**src/rtl/iterative_alu.sv**
```systemverilog
// Iterative ALU: single-cycle add/sub/logic/compare ops and serial (1 bit per
// cycle) shifts, wrapped in a valid/ready handshake so the core can stall.
module iterative_alu #(
  parameter  int WIDTH   = 32,
  localparam int SHAMT_W = $clog2(WIDTH)
) (
  input  logic             clk,
  input  logic             reset_n,
  input  logic             in_valid,
  output logic             in_ready,
  input  logic [3:0]       ALU_control,
  input  logic [WIDTH-1:0] src_a,
  input  logic [WIDTH-1:0] src_b,
  output logic             out_valid,
  input  logic             out_ready,
  output logic [WIDTH-1:0] result,
  output logic             zero,
  output logic             illegal
);

  typedef enum logic [1:0] {
    S_IDLE  = 2'd0,
    S_SHIFT = 2'd1,
    S_DONE  = 2'd2
  } state_t;

  // Low two bits of the shift op codes: 00 sll, 01 sra, 10 srl.
  localparam logic [1:0] SH_SLL = 2'b00;
  localparam logic [1:0] SH_SRA = 2'b01;

  state_t             state_q, state_d;
  logic [WIDTH-1:0]   result_q, result_d;   // also the shift accumulator
  logic               zero_q, zero_d;
  logic               illegal_q, illegal_d;
  logic [SHAMT_W-1:0] cnt_q, cnt_d;
  logic [1:0]         sh_op_q, sh_op_d;

  logic [WIDTH-1:0]   alu_res;
  logic               alu_illegal;
  logic               is_shift;
  logic [SHAMT_W-1:0] shamt;
  logic [WIDTH-1:0]   shifted;

  assign shamt    = src_b[SHAMT_W-1:0];
  assign is_shift = (ALU_control == 4'b1000) || (ALU_control == 4'b1001) ||
                    (ALU_control == 4'b1010);

  // Single-cycle datapath for the non-shift ops; unknown codes yield 0.
  always_comb begin
    // NOTE: every combinational output gets a default first so no path leaves
    // it unassigned, which would otherwise infer a latch.
    alu_res     = '0;
    alu_illegal = 1'b0;
    case (ALU_control)
      4'b0000: alu_res = src_a + src_b;
      4'b0001: alu_res = src_a - src_b;
      4'b0010: alu_res = src_a & src_b;
      4'b0011: alu_res = src_a | src_b;
      4'b0100: alu_res = {{(WIDTH-1){1'b0}}, ($signed(src_a) < $signed(src_b))};
      4'b0101: alu_res = {{(WIDTH-1){1'b0}}, (src_a < src_b)};
      4'b0110: alu_res = src_a ^ src_b;
      4'b1000, 4'b1001, 4'b1010: alu_res = '0;  // handled by the shifter
      default: alu_illegal = 1'b1;
    endcase
  end

  // One-bit step of the serial shifter, applied to the accumulator.
  always_comb begin
    case (sh_op_q)
      SH_SLL:  shifted = {result_q[WIDTH-2:0], 1'b0};
      SH_SRA:  shifted = {result_q[WIDTH-1], result_q[WIDTH-1:1]};
      default: shifted = {1'b0, result_q[WIDTH-1:1]};
    endcase
  end

  // Next-state and datapath-register logic for the IDLE/SHIFT/DONE FSM.
  always_comb begin
    state_d   = state_q;
    result_d  = result_q;
    zero_d    = zero_q;
    illegal_d = illegal_q;
    cnt_d     = cnt_q;
    sh_op_d   = sh_op_q;
    case (state_q)
      S_IDLE: begin
        if (in_valid) begin
          if (is_shift && (shamt == '0)) begin
            result_d  = src_a;
            zero_d    = (src_a == '0);
            illegal_d = 1'b0;
            state_d   = S_DONE;
          end else if (is_shift) begin
            result_d  = src_a;
            illegal_d = 1'b0;
            cnt_d     = shamt;
            sh_op_d   = ALU_control[1:0];
            state_d   = S_SHIFT;
          end else begin
            result_d  = alu_res;
            zero_d    = (alu_res == '0);
            illegal_d = alu_illegal;
            state_d   = S_DONE;
          end
        end
      end
      S_SHIFT: begin
        result_d = shifted;
        cnt_d    = cnt_q - SHAMT_W'(1);
        if (cnt_q == SHAMT_W'(1)) begin
          zero_d  = (shifted == '0);
          state_d = S_DONE;
        end
      end
      S_DONE: begin
        if (out_ready) state_d = S_IDLE;
      end
      default: state_d = S_IDLE;
    endcase
  end

  // State and datapath registers with synchronous active-low reset.
  always_ff @(posedge clk) begin
    // NOTE: sequential state uses non-blocking assignments so every register
    // samples the pre-edge values, independent of statement order.
    if (!reset_n) begin
      state_q   <= S_IDLE;
      result_q  <= '0;
      zero_q    <= 1'b0;
      illegal_q <= 1'b0;
      cnt_q     <= '0;
      sh_op_q   <= SH_SLL;
    end else begin
      state_q   <= state_d;
      result_q  <= result_d;
      zero_q    <= zero_d;
      illegal_q <= illegal_d;
      cnt_q     <= cnt_d;
      sh_op_q   <= sh_op_d;
    end
  end

  assign in_ready  = reset_n && (state_q == S_IDLE);
  assign out_valid = (state_q == S_DONE);
  assign result    = result_q;
  assign zero      = zero_q;
  assign illegal   = illegal_q;

endmodule
```
**config.mk**
```make
export PLATFORM = asap7
export DESIGN_NAME = iterative_alu
export DESIGN_NICKNAME = d
export VERILOG_FILES = /design/src/rtl/iterative_alu.sv
export SDC_FILE = /design/constraint.sdc
export NUM_CORES = 1
export LEC_CHECK = 0
export BUFFER_PORTS_ARGS = -buffer_cell BUFx2_ASAP7_75t_R
export CAP_MARGIN = 20
export CORE_AREA = 1 1 17.3 15.9
export CORNER = BC
export DETAILED_ROUTE_END_ITERATION = 16
export DIE_AREA = 0 0 18.3 16.9
export PLACE_DENSITY = 0.92
export SKIP_LAST_GASP = 1
export SYNTH_ARGS = -nofsm -noshare
export SYNTH_HDL_FRONTEND = slang
export SYNTH_SLANG_ARGS = --single-unit
```
**constraint.sdc**
```tcl
# times in ps, capacitances in fF
create_clock -name clk -period 660 [get_ports clk]
set_clock_uncertainty 15 [all_clocks]
set_input_delay 198 -clock clk [delete_from_list [all_inputs] [get_ports clk]]
set_output_delay 198 -clock clk [all_outputs]
set_load 2 [all_outputs]
```
==> Word level (Yosys, flattened, before mapping) <==
Index checks and enable logic that the tools add are counted.
{ "op_classes": {"addsub": 3, "n_lt_le_gt_ge": 2, "eq_ne": 19, "n_mux": 24, "bitwise": 4, "n_reduce_logical": 19} }
{ "ops": {"columns": ["op", "n"], "rows": [
  ["one-hot mux 32 bit (7 select lines)", 1],
  ["one-hot mux 32 bit (2 select lines)", 2],
  ["logical NOT 32 bit", 3],
  ["2-to-1 mux 32 bit", 3],
  ["< comparator 32 bit", 2],
  ["adder 32 bit", 1],
  ["bitwise AND 32 bit", 1],
  ["bitwise OR 32 bit", 1],
  ["subtractor 32 bit", 1],
  ["bitwise XOR 32 bit", 1],
  ["2-to-1 mux 5 bit", 3],
  ["equality test 4 x 3 -> 1 bit, second input constant", 3],
  ["equality test 4 bit, second input constant", 3],
  ["AND reduction 4 bit", 3],
  ["2-to-1 mux 2 bit", 5],
  ["one-hot mux 5 bit (2 select lines)", 1],
  ["OR reduction 10 bit", 1],
  ["equality test 4 x 2 -> 1 bit, second input constant", 2],
  ["!= test 2 bit, second input constant", 4],
  ["2-to-1 mux 1 bit", 7],
  ["one-hot mux 2 bit (3 select lines)", 1],
  ["equality test 5 x 1 -> 1 bit, second input constant", 1],
  ["logical NOT 5 bit", 1],
  ["subtractor 5 x 1 -> 5 bit, second input constant", 1],
  ["14 further kinds", 19]
]} }
{ "word_totals": {"regBits": 43, "output_inout_bits": 36, "elab_cells": 77} }

==> Depth between registers and ports, before layout <==
Gate-level depths: netlist of the first run.
{ "logic_depth": {"word_depth": 7, "ltp_mapped": 16} }

==> Worst setup path after synthesis of the first run <==
OpenSTA, ideal clock, no wires.
{ "synth_path": {"path_kind": "in2reg", "from": "input src_b[0]", "to": "register zero_q (netlist: zero)", "setup_ps": 15.3, "t_arrival_ps": 507.6, "required_ps": 629.7, "path_slack_ps": 122.1, "cell_stages": 16, "n_path_buf": 2, "path_cell_list": "BUFx2 -> INVx1 -> NOR2x1 -> FAx1 -> INVx1 -> MAJx2 -> AO211x2 -> OA211x2 -> BUFx6f -> OA211x2 -> XNOR2x2 -> OA21x2 -> OA211x2 -> AND4x1 -> AND5x1 -> AO32x2"} }
{ "synth_between": {"elab_chain_len": 7, "word_cells_on_any_way": 17, "classes_between": "add/sub: 2; order compare: 2; eq/ne: 1; mux: 5; bitwise: 3; reduce/logical: 4"} }
{ "synth_rtl": {"columns": ["item", "line", "rtl"], "rows": [
  ["start, declared", "13", "input logic [WIDTH-1:0] src_b,"],
  ["subtractor 32 bit (tied with other cells)", "56", "4'b0001: alu_res = src_a - src_b;"],
  ["one-hot mux 32 bit (7 select lines)", "54", "case (ALU_control)"],
  ["logical NOT 32 bit", "100", "zero_d = (alu_res == '0);"],
  ["2-to-1 mux 1 bit", "92", "end else if (is_shift) begin"],
  ["2-to-1 mux 1 bit", "87", "if (is_shift && (shamt == '0)) begin"],
  ["2-to-1 mux 1 bit", "86", "if (in_valid) begin"],
  ["one-hot mux 1 bit (2 select lines)", "84", "case (state_q)"],
  ["end signal, assigned", "135", "zero_q <= zero_d;"],
  ["end, declared", "33", "logic zero_q, zero_d;"]
]} }
Parallel ways exist; a longest one is shown, timed or not. The select of a mux whose other input is x is not followed.
A chain may end at the register's enable or synchronous reset.

==> Worst setup path in the final report of the first run <==
{ "layout_path": {"from": "input ALU_control[2]", "to": "register zero_q (netlist: zero)"} }
{ "layout_between": {"elab_chain_len": 7, "word_cells_on_any_way": 21, "classes_between": "eq/ne: 10; mux: 5; reduce/logical: 6"} }
{ "layout_rtl": {"columns": ["item", "line", "rtl"], "rows": [
  ["start, declared", "11", "input logic [3:0] ALU_control,"],
  ["equality test 4 x 3 -> 1 bit (tied with other cells)", "54", null],
  ["one-hot mux 32 bit (7 select lines) / logical OR 1 bit (equally long branches)", "54, 45", null],
  ["logical NOT 32 bit / logical OR 1 bit (equally long branches)", "100, 45", null],
  ["2-to-1 mux 1 bit / logical AND 1 bit (equally long branches)", "92, 87", null],
  ["2-to-1 mux 1 bit", "87", null],
  ["2-to-1 mux 1 bit", "86", null],
  ["one-hot mux 1 bit (2 select lines)", "84", null]
]} }
Parallel ways exist; a longest one is shown, timed or not. The select of a mux whose other input is x is not followed.

==> impl_metrics.yaml, run 1 <==
run_status:
  status: "finished, final reports clean"
drt:
  route.antenna.remaining_nets: 0
  route.detailed.drc: 0
  num_vias: 13700
  wl_per_cell_um: 2.69
  viasPerCell: 9.23
  drtIter0Drc: 482
  first_pass_iters: 4
  wirelength_um: 3990
yosys:
  synthAdderAreaFrac_pct: 4.07
  synth_cell_types: 46
  synthSimpleGateAreaFrac_pct: 29.9
  synth-compound-area-share_pct: 39.4
  synth_area_leaders: "AO21x1 11%, DFFHQNx1 8.6%, AND2x2 7.8%"
  synth_warnings: 1
  synth_ff_type: "DFFHQNx1"
  synthArstFlopShare_pct: 0
  synth_top_area_share_pct: 10.9
  syn-num-nets: 1429
  synth_comb_area_leader: "compound AO/OA/AOI/OAI gates"
  synth_top_area_cell: "AO21x1"
  ys_seq_elements: 43
  synth_seq_area_share_pct: 8.62
  syn_avg_cell_area_sq_um: 0.107
  netlist_instances: 1355
  syn_area_sq_um: 145
  synthXorXnorAreaFrac_pct: 9.29
timing:
  min_period_ps: 515
  grt_setup_unrepaired: "no"
  worst_slack_ps: 145
  hold_viol: 0
  tightest_slew_ps: 198
  fmax_mhz: 1940
  setup_viol: 0
  maxSlewHeadroom_pct: 38.1
  holdWs_ps: 35.3
  slew_violations: 0
  fin_crit_sh_pct: 78.0
  fin_setup_tns_ps: 0
floorplan:
  num_io_pins: 108
  die_h_um: 16.9
  start_util_pct: 61.4
  die_w_um: 18.3
  rows: 54
  die_area_sq_um: 309
  core_area_sq_um: 237
clock_tree:
  postCtsHoldBufs: 0
  cts_made_buffers: 5
  cts_root_buffer: "BUFx4"
  cts_resized: 0
  post-cts-setup-buffers: 0
  htreeDepth: 2
  insertion_delay_ps: 43
  cts_buffer_depth: 2
  tritoncts: "built"
  clock-sinks: 43
  cts.clk_slew.worst_paths_ps: 18
setup_path:
  r2r_slack_ps: 290
  r2r-start: "sh_op_q[0]"
  crit_path_end_kind: "flop"
  worst_r2r_endpoint: "zero"
  worstSetupStartpointType: "primary input"
  path_max_fanout: 25
  worst-r2r-cell-count: 7
  timing.setup.critical_path_class: "primary input to flop"
  cp_data_arrival_time_ps: 536
  worstPathRequired_ps: 681
place:
  post-dp-hpwl_um: 3150
  gp_congestion: 0.669
  port_buffers: 107
  preCtsSetupSlack_ps: 101
  postPlaceCellArea_sq_um: 149
pwr:
  clockPowerShare_pct: 11.3
  internal_power_uw: 329
  p_seq_share_pct: 21.2
  p_comb_share_pct: 67.5
  switchingPower_uw: 244
  p_total_uw: 572
  p_per_area_nw_per_um2: 3820
  p_leak_uw: 0.101
  switching_share_pct: 42.6
  ir_drop_mv: 2.93
global_route:
  groute.usage.overall_pct: 14.8
  top_usage_layer: "M2"
  m2_usage_pct: 34.1
  grt_pass1_vias: 11700
  grt_max_degree: 37
  grt_util_m4_pct: 4.82
  grt_pass1_wl_um: 6060
  grt-ovfl-total: 0
  grt.m3_usage_pct: 30.3
worst_hold_path:
  hold-path-endpoint: "cnt_q[2]"
  whs_path_depth: 2
  hp-class: "flop to flop"
  hold_path_startpoint: "cnt_q[2]"
cells_and_area:
  syn2layout_area_growth_pct: 3.12
  final_layout_size_suffix_gt1_share_pct: 40.3
  n_antenna_cell: 0
  final_area_sq_um: 150
  nets: 1446
job:
  drv_cap: 0
## cell type report
class	count	area (sq um)
inverters	115	5.03
well taps	108	3.15
clock buffers	7	0.860
repair buffers	112	8.24
flip-flops and latches	43	12.5
multi-input cells	1095	120
fillers	1262	87.0
## power by group through the flow
stage / Combinational [uW] / Sequential (uW) / Clock, uW
6_report: 386 / 122 / 64.4
5_1_grt: 396 / 122 / 67.1
4_1_cts: 380 / 121 / 64.3
3_5_place_dp: 379 / 125 / 0
3_3_place_gp: 374 / 124 / 0
2_1_floorplan: 334 / 121 / 0
## placed cells by master (no fill, tap or decap), drive strengths merged, types with 23 or more instances in the layout
master	synthesis	final
BUF	102	119
OA21	81	81
XNOR2	52	52
OR4	23	23
AOI21	43	43
NAND2	83	83
NOR2	33	33
AO221	31	31
AND2	129	129
AND4	35	35
OA211	26	26
AND3	80	80
DFFHQN	43	43
OR3	47	47
INV	115	115
OR2	24	24
MAJ	42	42
XOR2	32	32
AO21	182	182
## Yosys cell counts, types with 16 or more instances
cell	instances
AO221x1	31
XNOR2x2	49
NAND2x1	83
AO32x1	21
MAJx2	42
AND4x1	33
AOI211x1	16
XOR2x2	32
OA211x2	26
OR4x1	23
AND3x1	79
BUFx2	93
OR2x2	24
INVx1	115
AOI21x1	43
AND2x2	129
AO21x1	182
DFFHQNx1	43
OA21x2	81
NOR2x1	33
OAI21x1	22
OR3x1	47
## critical path, stage by stage
cell	delay, ps
BUFx2	22
NOR2x1	27
AND3x1	20
BUFx3	28
OR2x2	52
AO21x1	29
OAI21x1	6
AND4x1	24
AND3x1	24
AND4x1	23
AND4x1	21
AND5x1	30
AO32x2	21
## worst max path at each step
| stage | startpoint | to | slack (ps) | cells after the start |
|---|---|---|---|---|
| after global placement | ALU_control[2] | zero | 107 | 13 |
| after global routing | ALU_control[2] | zero | 142 | 13 |
| after floorplan | src_b[0] | zero | 122 | 16 |
| after detailed placement | ALU_control[2] | zero | 101 | 13 |
| final | ALU_control[2] | zero | 145 | 13 |
| after CTS | ALU_control[2] | zero | 152 | 13 |
## kinds of logic (layout without fill, tap and decap cells)
| logic type | count (synthesis) | in the layout |
|---|---|---|
| compound gates | 492 | 492 |
| simple gates | 475 | 475 |
| buf+inv | 217 | 234 |
| xor+xnor | 84 | 84 |
| fa+ha+maj | 44 | 44 |
| flops | 43 | 43 |
## per-stage QoR
step / util, % / std cells
floorplan: - / 1355
global route: 63.3 / 1480
CTS: 63.3 / 1480
global placement: 62.9 / 1473
detailed placement: 62.9 / 1473
finish: 63.3 / 1480
## metal layers
metal / vias up / wire (um)
M6: 8 / 11
M5: 12 / 103
M1: 4940 / -
M2: 7081 / 1210
M4: 125 / 759
M3: 1494 / 1890
M7: - / 8
## sequential cells by signal (all words and copies together), names as in the netlist
signal,count
result,32
cnt_q,5
zero,1
state_q,2
sh_op_q,2
illegal,1
Power figures use the tool's default switching activity.
==> run 2, diff against run 1 <==
Settings changed: CORE_AREA 1 1 17.3 15.9 to 1 1 18.1 16.6, DIE_AREA 0 0 18.3 16.9 to 0 0 19.1 17.6, PLACE_DENSITY 0.92 to 0.88.
Clock period 660 ps to 439 ps, I/O delays scaled along.
==> impl_metrics.yaml, run 2 (same netlist as run 1, synthesis figures left out) <==
drt:
  first_pass_iters: 4
  route.antenna.remaining_nets: 0
  num_vias: 14200
  route.detailed.drc: 0
  viasPerCell: 8.65
  wirelength_um: 4130
  drtIter0Drc: 451
  wl_per_cell_um: 2.51
timing:
  hold_viol: 0
  setup_viol: 0
  fin_setup_tns_ps: 0
  fmax_mhz: 2400
  holdWs_ps: 36.1
  fin_crit_sh_pct: 95.0
  maxSlewHeadroom_pct: 63.3
  min_period_ps: 417
  slew_violations: 0
  tightest_slew_ps: 118
  grt_setup_unrepaired: "no"
clock_tree:
  cts_buffer_depth: 2
  cts.clk_slew.worst_paths_ps: 18
  tritoncts: "built"
  cts_made_buffers: 5
  insertion_delay_ps: 43
  cts_root_buffer: "BUFx4"
  htreeDepth: 2
  cts_resized: 0
  postCtsHoldBufs: 0
  clock-sinks: 43
  post-cts-setup-buffers: 0
cells_and_area:
  regArea_sq_um: 12.5
  largest_register_ffs: 32
  final_layout_size_suffix_gt1_share_pct: 46.6
  final_common_cell: "AO21x1"
  multiInputGateArea_sq_um: 120
  nFillCells: 1311
  final_area_sq_um: 165
  utilization_pct: 62.8
  n_antenna_cell: 0
  final_cell_mix: "182 x AO21x1, 148 x BUFx3, 128 x AND2x2"
  nets: 1603
  syn2layout_area_growth_pct: 13.4
worst_hold_path:
  hp-class: "flop to flop"
  hold_path_startpoint: "cnt_q[2]"
  whs_path_depth: 2
floorplan:
  core_area_sq_um: 263
  die_h_um: 17.6
  rows: 57
  die_area_sq_um: 336
  num_io_pins: 108
  start_util_pct: 55.4
  die_w_um: 19.1
setup_path:
  worst-r2r-cell-count: 10
  critPathMaxStageDelay_ps: 31
  path_cells: "BUFx2 -> INVx5 -> NOR2x2 -> FAx1 -> INVx1 -> MAJx2 -> AO211x2 -> OA211x2 -> OR3x1 -> AND3x2 -> XNOR2x1 -> AOI221x1 -> AND5x1 -> AND5x1 -> AO32x2"
  worstSetupStartpoint: "src_b[0]"
  timing.setup.critical_path_class: "primary input to flop"
  crit_path_end_kind: "flop"
  critPathSlowestCell: "OA211x2"
  cpMostUsedCell: "AND5x1"
  r2r-start: "state_q[0]"
  path_max_fanout: 6
  worstSetupStartpointType: "primary input"
  worstPathRequired_ps: 459
  cp_data_arrival_time_ps: 437
pwr:
  ir_drop_mv: 2.45
  p_total_uw: 918
  p_leak_uw: 0.114
  p_per_area_nw_per_um2: 5570
global_route:
  grt_pass1_wl_um: 6310
  grt_pass1_vias: 12500
  groute.usage.overall_pct: 14.4
  grt_max_degree: 33
  grt-ovfl-total: 0
place:
  gp_congestion: 0.685
  port_buffers: 107
  post-dp-hpwl_um: 3430
  postPlaceCellArea_sq_um: 164
job:
  drv_cap: 0
run_status:
  status: "finished, final reports clean"
run 2: cell count changes in the layout (fill, tap and decap cells not counted), sizes merged:
cell	before	now
BUF	119	276
run 2: worst max-delay path, delay by kind of cell:
kind / cells / cell delay (ps)
and+or+nand+nor: 5 / 113
AOI/OAI and AO/OA: 4 / 89
adders and majority gates: 2 / 49
buffers and inverters: 3 / 36
xor gates and xnor gates: 1 / 14
run 2: area by class of cell:
class	instances	area share (%)
multi-input combinational	1095	73.0
timing repair buffer	269	13.8
sequential	43	7.60
inverter	115	3.09
tap	114	2.02
clock buffer	7	0.522
run 2: stage by stage:
stage / setup WS [ps] / std cells
2_1_floorplan: -6.25 / 1355
6_report: 22.0 / 1643
4_1_cts: 25.5 / 1643
3_3_place_gp: -22.0 / 1636
5_1_grt: 20.0 / 1643
3_5_place_dp: -23.1 / 1636
run 2: final timing paths:
| kind | to | slack [ps] |
|---|---|---|
| min reg2reg | cnt_q[2] | 36 |
| max | zero | 22 |
| max reg2reg | zero | 131 |
| min | cnt_q[2] | 36 |
run 2: per-layer routing:
layer  wire length (um)  vias up  GRT usage (%)
M5                  100       12           2.26
M3                 1960     1463           29.6
M6                   22        0              0
M7                    0        -              0
M4                  761      161           4.43
M2                 1280     7328           33.3
M1                    -     5256              -
run 2: power breakdown:
| group | internal, uW | total (uW) | switching (uW) |
|---|---|---|---|
| clock | 48.2 | 97.7 | 49.5 |
| combinational | 324 | 640 | 315 |
| sequential | 166 | 181 | 15.2 |
==> run 3, diff against run 2 <==
Settings changed: ABC_AREA set to 1, CORE_AREA 1 1 18.1 16.6 to 1 1 18.8 17.2, DIE_AREA 0 0 19.1 17.6 to 0 0 19.8 18.2, PLACE_DENSITY 0.88 to 0.87.
==> impl_metrics.yaml, run 3 <==
run_status:
  status: "finished, final reports clean"
cells_and_area:
  final_cell_mix: "253 x INVx1, 224 x NAND2x1, 200 x NOR2x1"
  n_antenna_cell: 0
  nets: 1714
  final_layout_size_suffix_gt1_share_pct: 23.8
  final_area_sq_um: 166
  final_common_cell: "INVx1"
  syn2layout_area_growth_pct: 5.97
  largest_register_ffs: 32
setup_path:
  endpoint: "zero"
  crit_path_end_kind: "flop"
  worstSetupStartpoint: "src_a[0]"
  worstSetupStartpointType: "primary input"
  r2r_slack_ps: 158
  worst-r2r-cell-count: 7
  cpMostUsedCell: "NAND2x1"
  worstPathRequired_ps: 459
  path_cells: "BUFx2 -> INVx1 -> NAND2x1 -> INVx1 -> FAx1 -> INVx1 -> NOR2x1 -> NAND2x1 -> NOR2x1 -> NOR2x1 -> OAI21x1 -> NAND2x1 -> NAND2x1 -> AND2x2 -> OAI21x1 -> NOR2x1 -> NAND2x1 -> NOR2x1 -> NAND3x1 -> OAI21x1 -> NAND2x1 -> AOI21x1"
  cp_data_arrival_time_ps: 409
  cp_top_family: "simple AND/OR/NAND/NOR gates"
  worst_r2r_endpoint: "zero"
  critPathMaxStageDelay_ps: 24
  path_buf_inv: 4
  r2r-start: "sh_op_q[0]"
  critPathSlowestCell: "FAx1"
  cp.depth: 22
  path_max_fanout: 3
  timing.setup.critical_path_class: "primary input to flop"
yosys:
  synth_warnings: 1
  synth_top_area_share_pct: 13.5
  synth_ff_type: "DFFHQNx1"
  synthArstFlopShare_pct: 0
  syn_avg_cell_area_sq_um: 0.100
  syn_area_sq_um: 156
  netlist_instances: 1560
  yosys-top-cells-count: "253 x INVx1, 224 x NAND2x1, 200 x NOR2x1"
  synth_seq_area_share_pct: 8.02
  synth_cell_types: 42
  synth_most_common_cell: "INVx1"
  synth_top_area_cell: "AOI21x1"
  synth_area_leaders: "AOI21x1 14%, NAND2x1 13%, NOR2x1 11%"
  ys_seq_elements: 43
  syn-num-nets: 1634
place:
  post-dp-hpwl_um: 3640
  gp_congestion: 0.687
  port_buffers: 107
  postPlaceCellArea_sq_um: 164
global_route:
  grt_pass1_vias: 12400
  groute.usage.overall_pct: 14.0
  grt_pass1_wl_um: 6350
  grt-ovfl-total: 0
  grt_max_degree: 48
drt:
  route.antenna.remaining_nets: 0
  viasPerCell: 7.83
  wl_m3_um: 1870
  wirelength_um: 4160
  wl_per_cell_um: 2.36
  route.detailed.drc: 0
  num_vias: 13800
  m2Wirelength_um: 1270
  wl_m4_um: 876
  drtIter0Drc: 324
  first_pass_iters: 6
pwr:
  p_leak_uw: 0.106
  p_per_area_nw_per_um2: 5610
  ir_drop_mv: 2.36
clock_tree:
  cts_made_buffers: 5
  postCtsHoldBufs: 0
  cts.clk_slew.worst_paths_ps: 19
  clock-sinks: 43
  insertion_delay_ps: 44
  cts_root_buffer: "BUFx4"
  cts_resized: 0
  cts_buffer_depth: 2
  post-cts-setup-buffers: 0
  htreeDepth: 2
  tritoncts: "built"
timing:
  maxSlewHeadroom_pct: 53.2
  grt_setup_unrepaired: "no"
  fin_crit_sh_pct: 88.8
  setup_viol: 0
  fmax_mhz: 2570
  slew_violations: 0
  min_period_ps: 390
  hold_viol: 0
  tightest_slew_ps: 150
  fin_setup_tns_ps: 0
worst_hold_path:
  hp-class: "flop to flop"
floorplan:
  die_h_um: 18.2
  start_util_pct: 55.2
  core_area_sq_um: 283
  num_io_pins: 108
  die_area_sq_um: 360
  rows: 59
  die_w_um: 19.8
job:
  drv_cap: 0
-- run 3: layout make-up --
class | instances | area [sq um]
multi-input cells | 1192 | 126
well taps | 118 | 3.44
repair buffers | 137 | 10.5
inverters | 261 | 11.5
fillers | 1461 | 117
clock buffers | 8 | 1.18
flip-flops and latches | 43 | 12.5
-- run 3: worst min path at each step --
| stage | start | to | slack [ps] | cells past startpoint |
|---|---|---|---|---|
| 6_report | result[2] | result[2] | 34 | 1 |
| 5_1_grt | zero | zero | 35 | 2 |
| 4_1_cts | zero | zero | 33 | 2 |
| 3_5_place_dp | zero | zero | 33 | 2 |
| 3_3_place_gp | result[2] | result[2] | 33 | 1 |
| 2_1_floorplan | zero | zero | 29 | 2 |
-- run 3: worst register-to-register path, delay by kind of cell, from the launching register on --
| kind | cells | stage delay [ps] |
|---|---|---|
| AO/OA/AOI/OAI | 3 | 46 |
| AND/OR/NAND/NOR | 3 | 105 |
| flip-flops | 1 | 39 |
| buffers and inverters | 1 | 67 |
-- run 3: layer usage --
metal	global-route usage, %	share of wire [%]	vias up
M1	-	-	5230
M2	32.8	30	7080
M3	26.8	45	1326
M4	5.21	21	123
M5	3.08	3.3	4
M6	0.225	0.19	2
M7	0.0478	0.024	-
-- run 3: power by group --
group / internal [uW] / leakage, uW / switching (uW) / total (uW)
Clock: 68.5 / 0.00101 / 52.2 / 121
Sequential: 166 / 0.00703 / 10.6 / 177
Combinational: 239 / 0.0984 / 392 / 631
Total: 474 / 0.106 / 455 / 929
-- run 3: logic make-up (layout without fill, tap and decap cells) --
| group | Yosys count | after routing | synth area share, % |
|---|---|---|---|
| AND/OR/NAND/NOR | 592 | 592 | 35.3 |
| AO/OA/AOI/OAI | 527 | 527 | 38.1 |
| buffers and inverters | 325 | 406 | 11.1 |
| XOR/XNOR | 68 | 68 | 6.98 |
| flip-flops | 43 | 43 | 8.02 |
| adder cells (fa/ha/maj) | 5 | 5 | 0.513 |
-- run 3: through the flow --
step	setup slack [ps]	power [uW]	std cells	util, %	hold WS, ps
2_1_floorplan	31.1	715	1560	-	29.1
3_3_place_gp	4.89	798	1751	58.1	33.1
3_5_place_dp	0.860	805	1751	58.1	33.0
4_1_cts	51.8	920	1759	58.5	33.4
5_1_grt	39.2	953	1759	58.5	34.6
6_report	49.2	929	1759	58.5	33.5
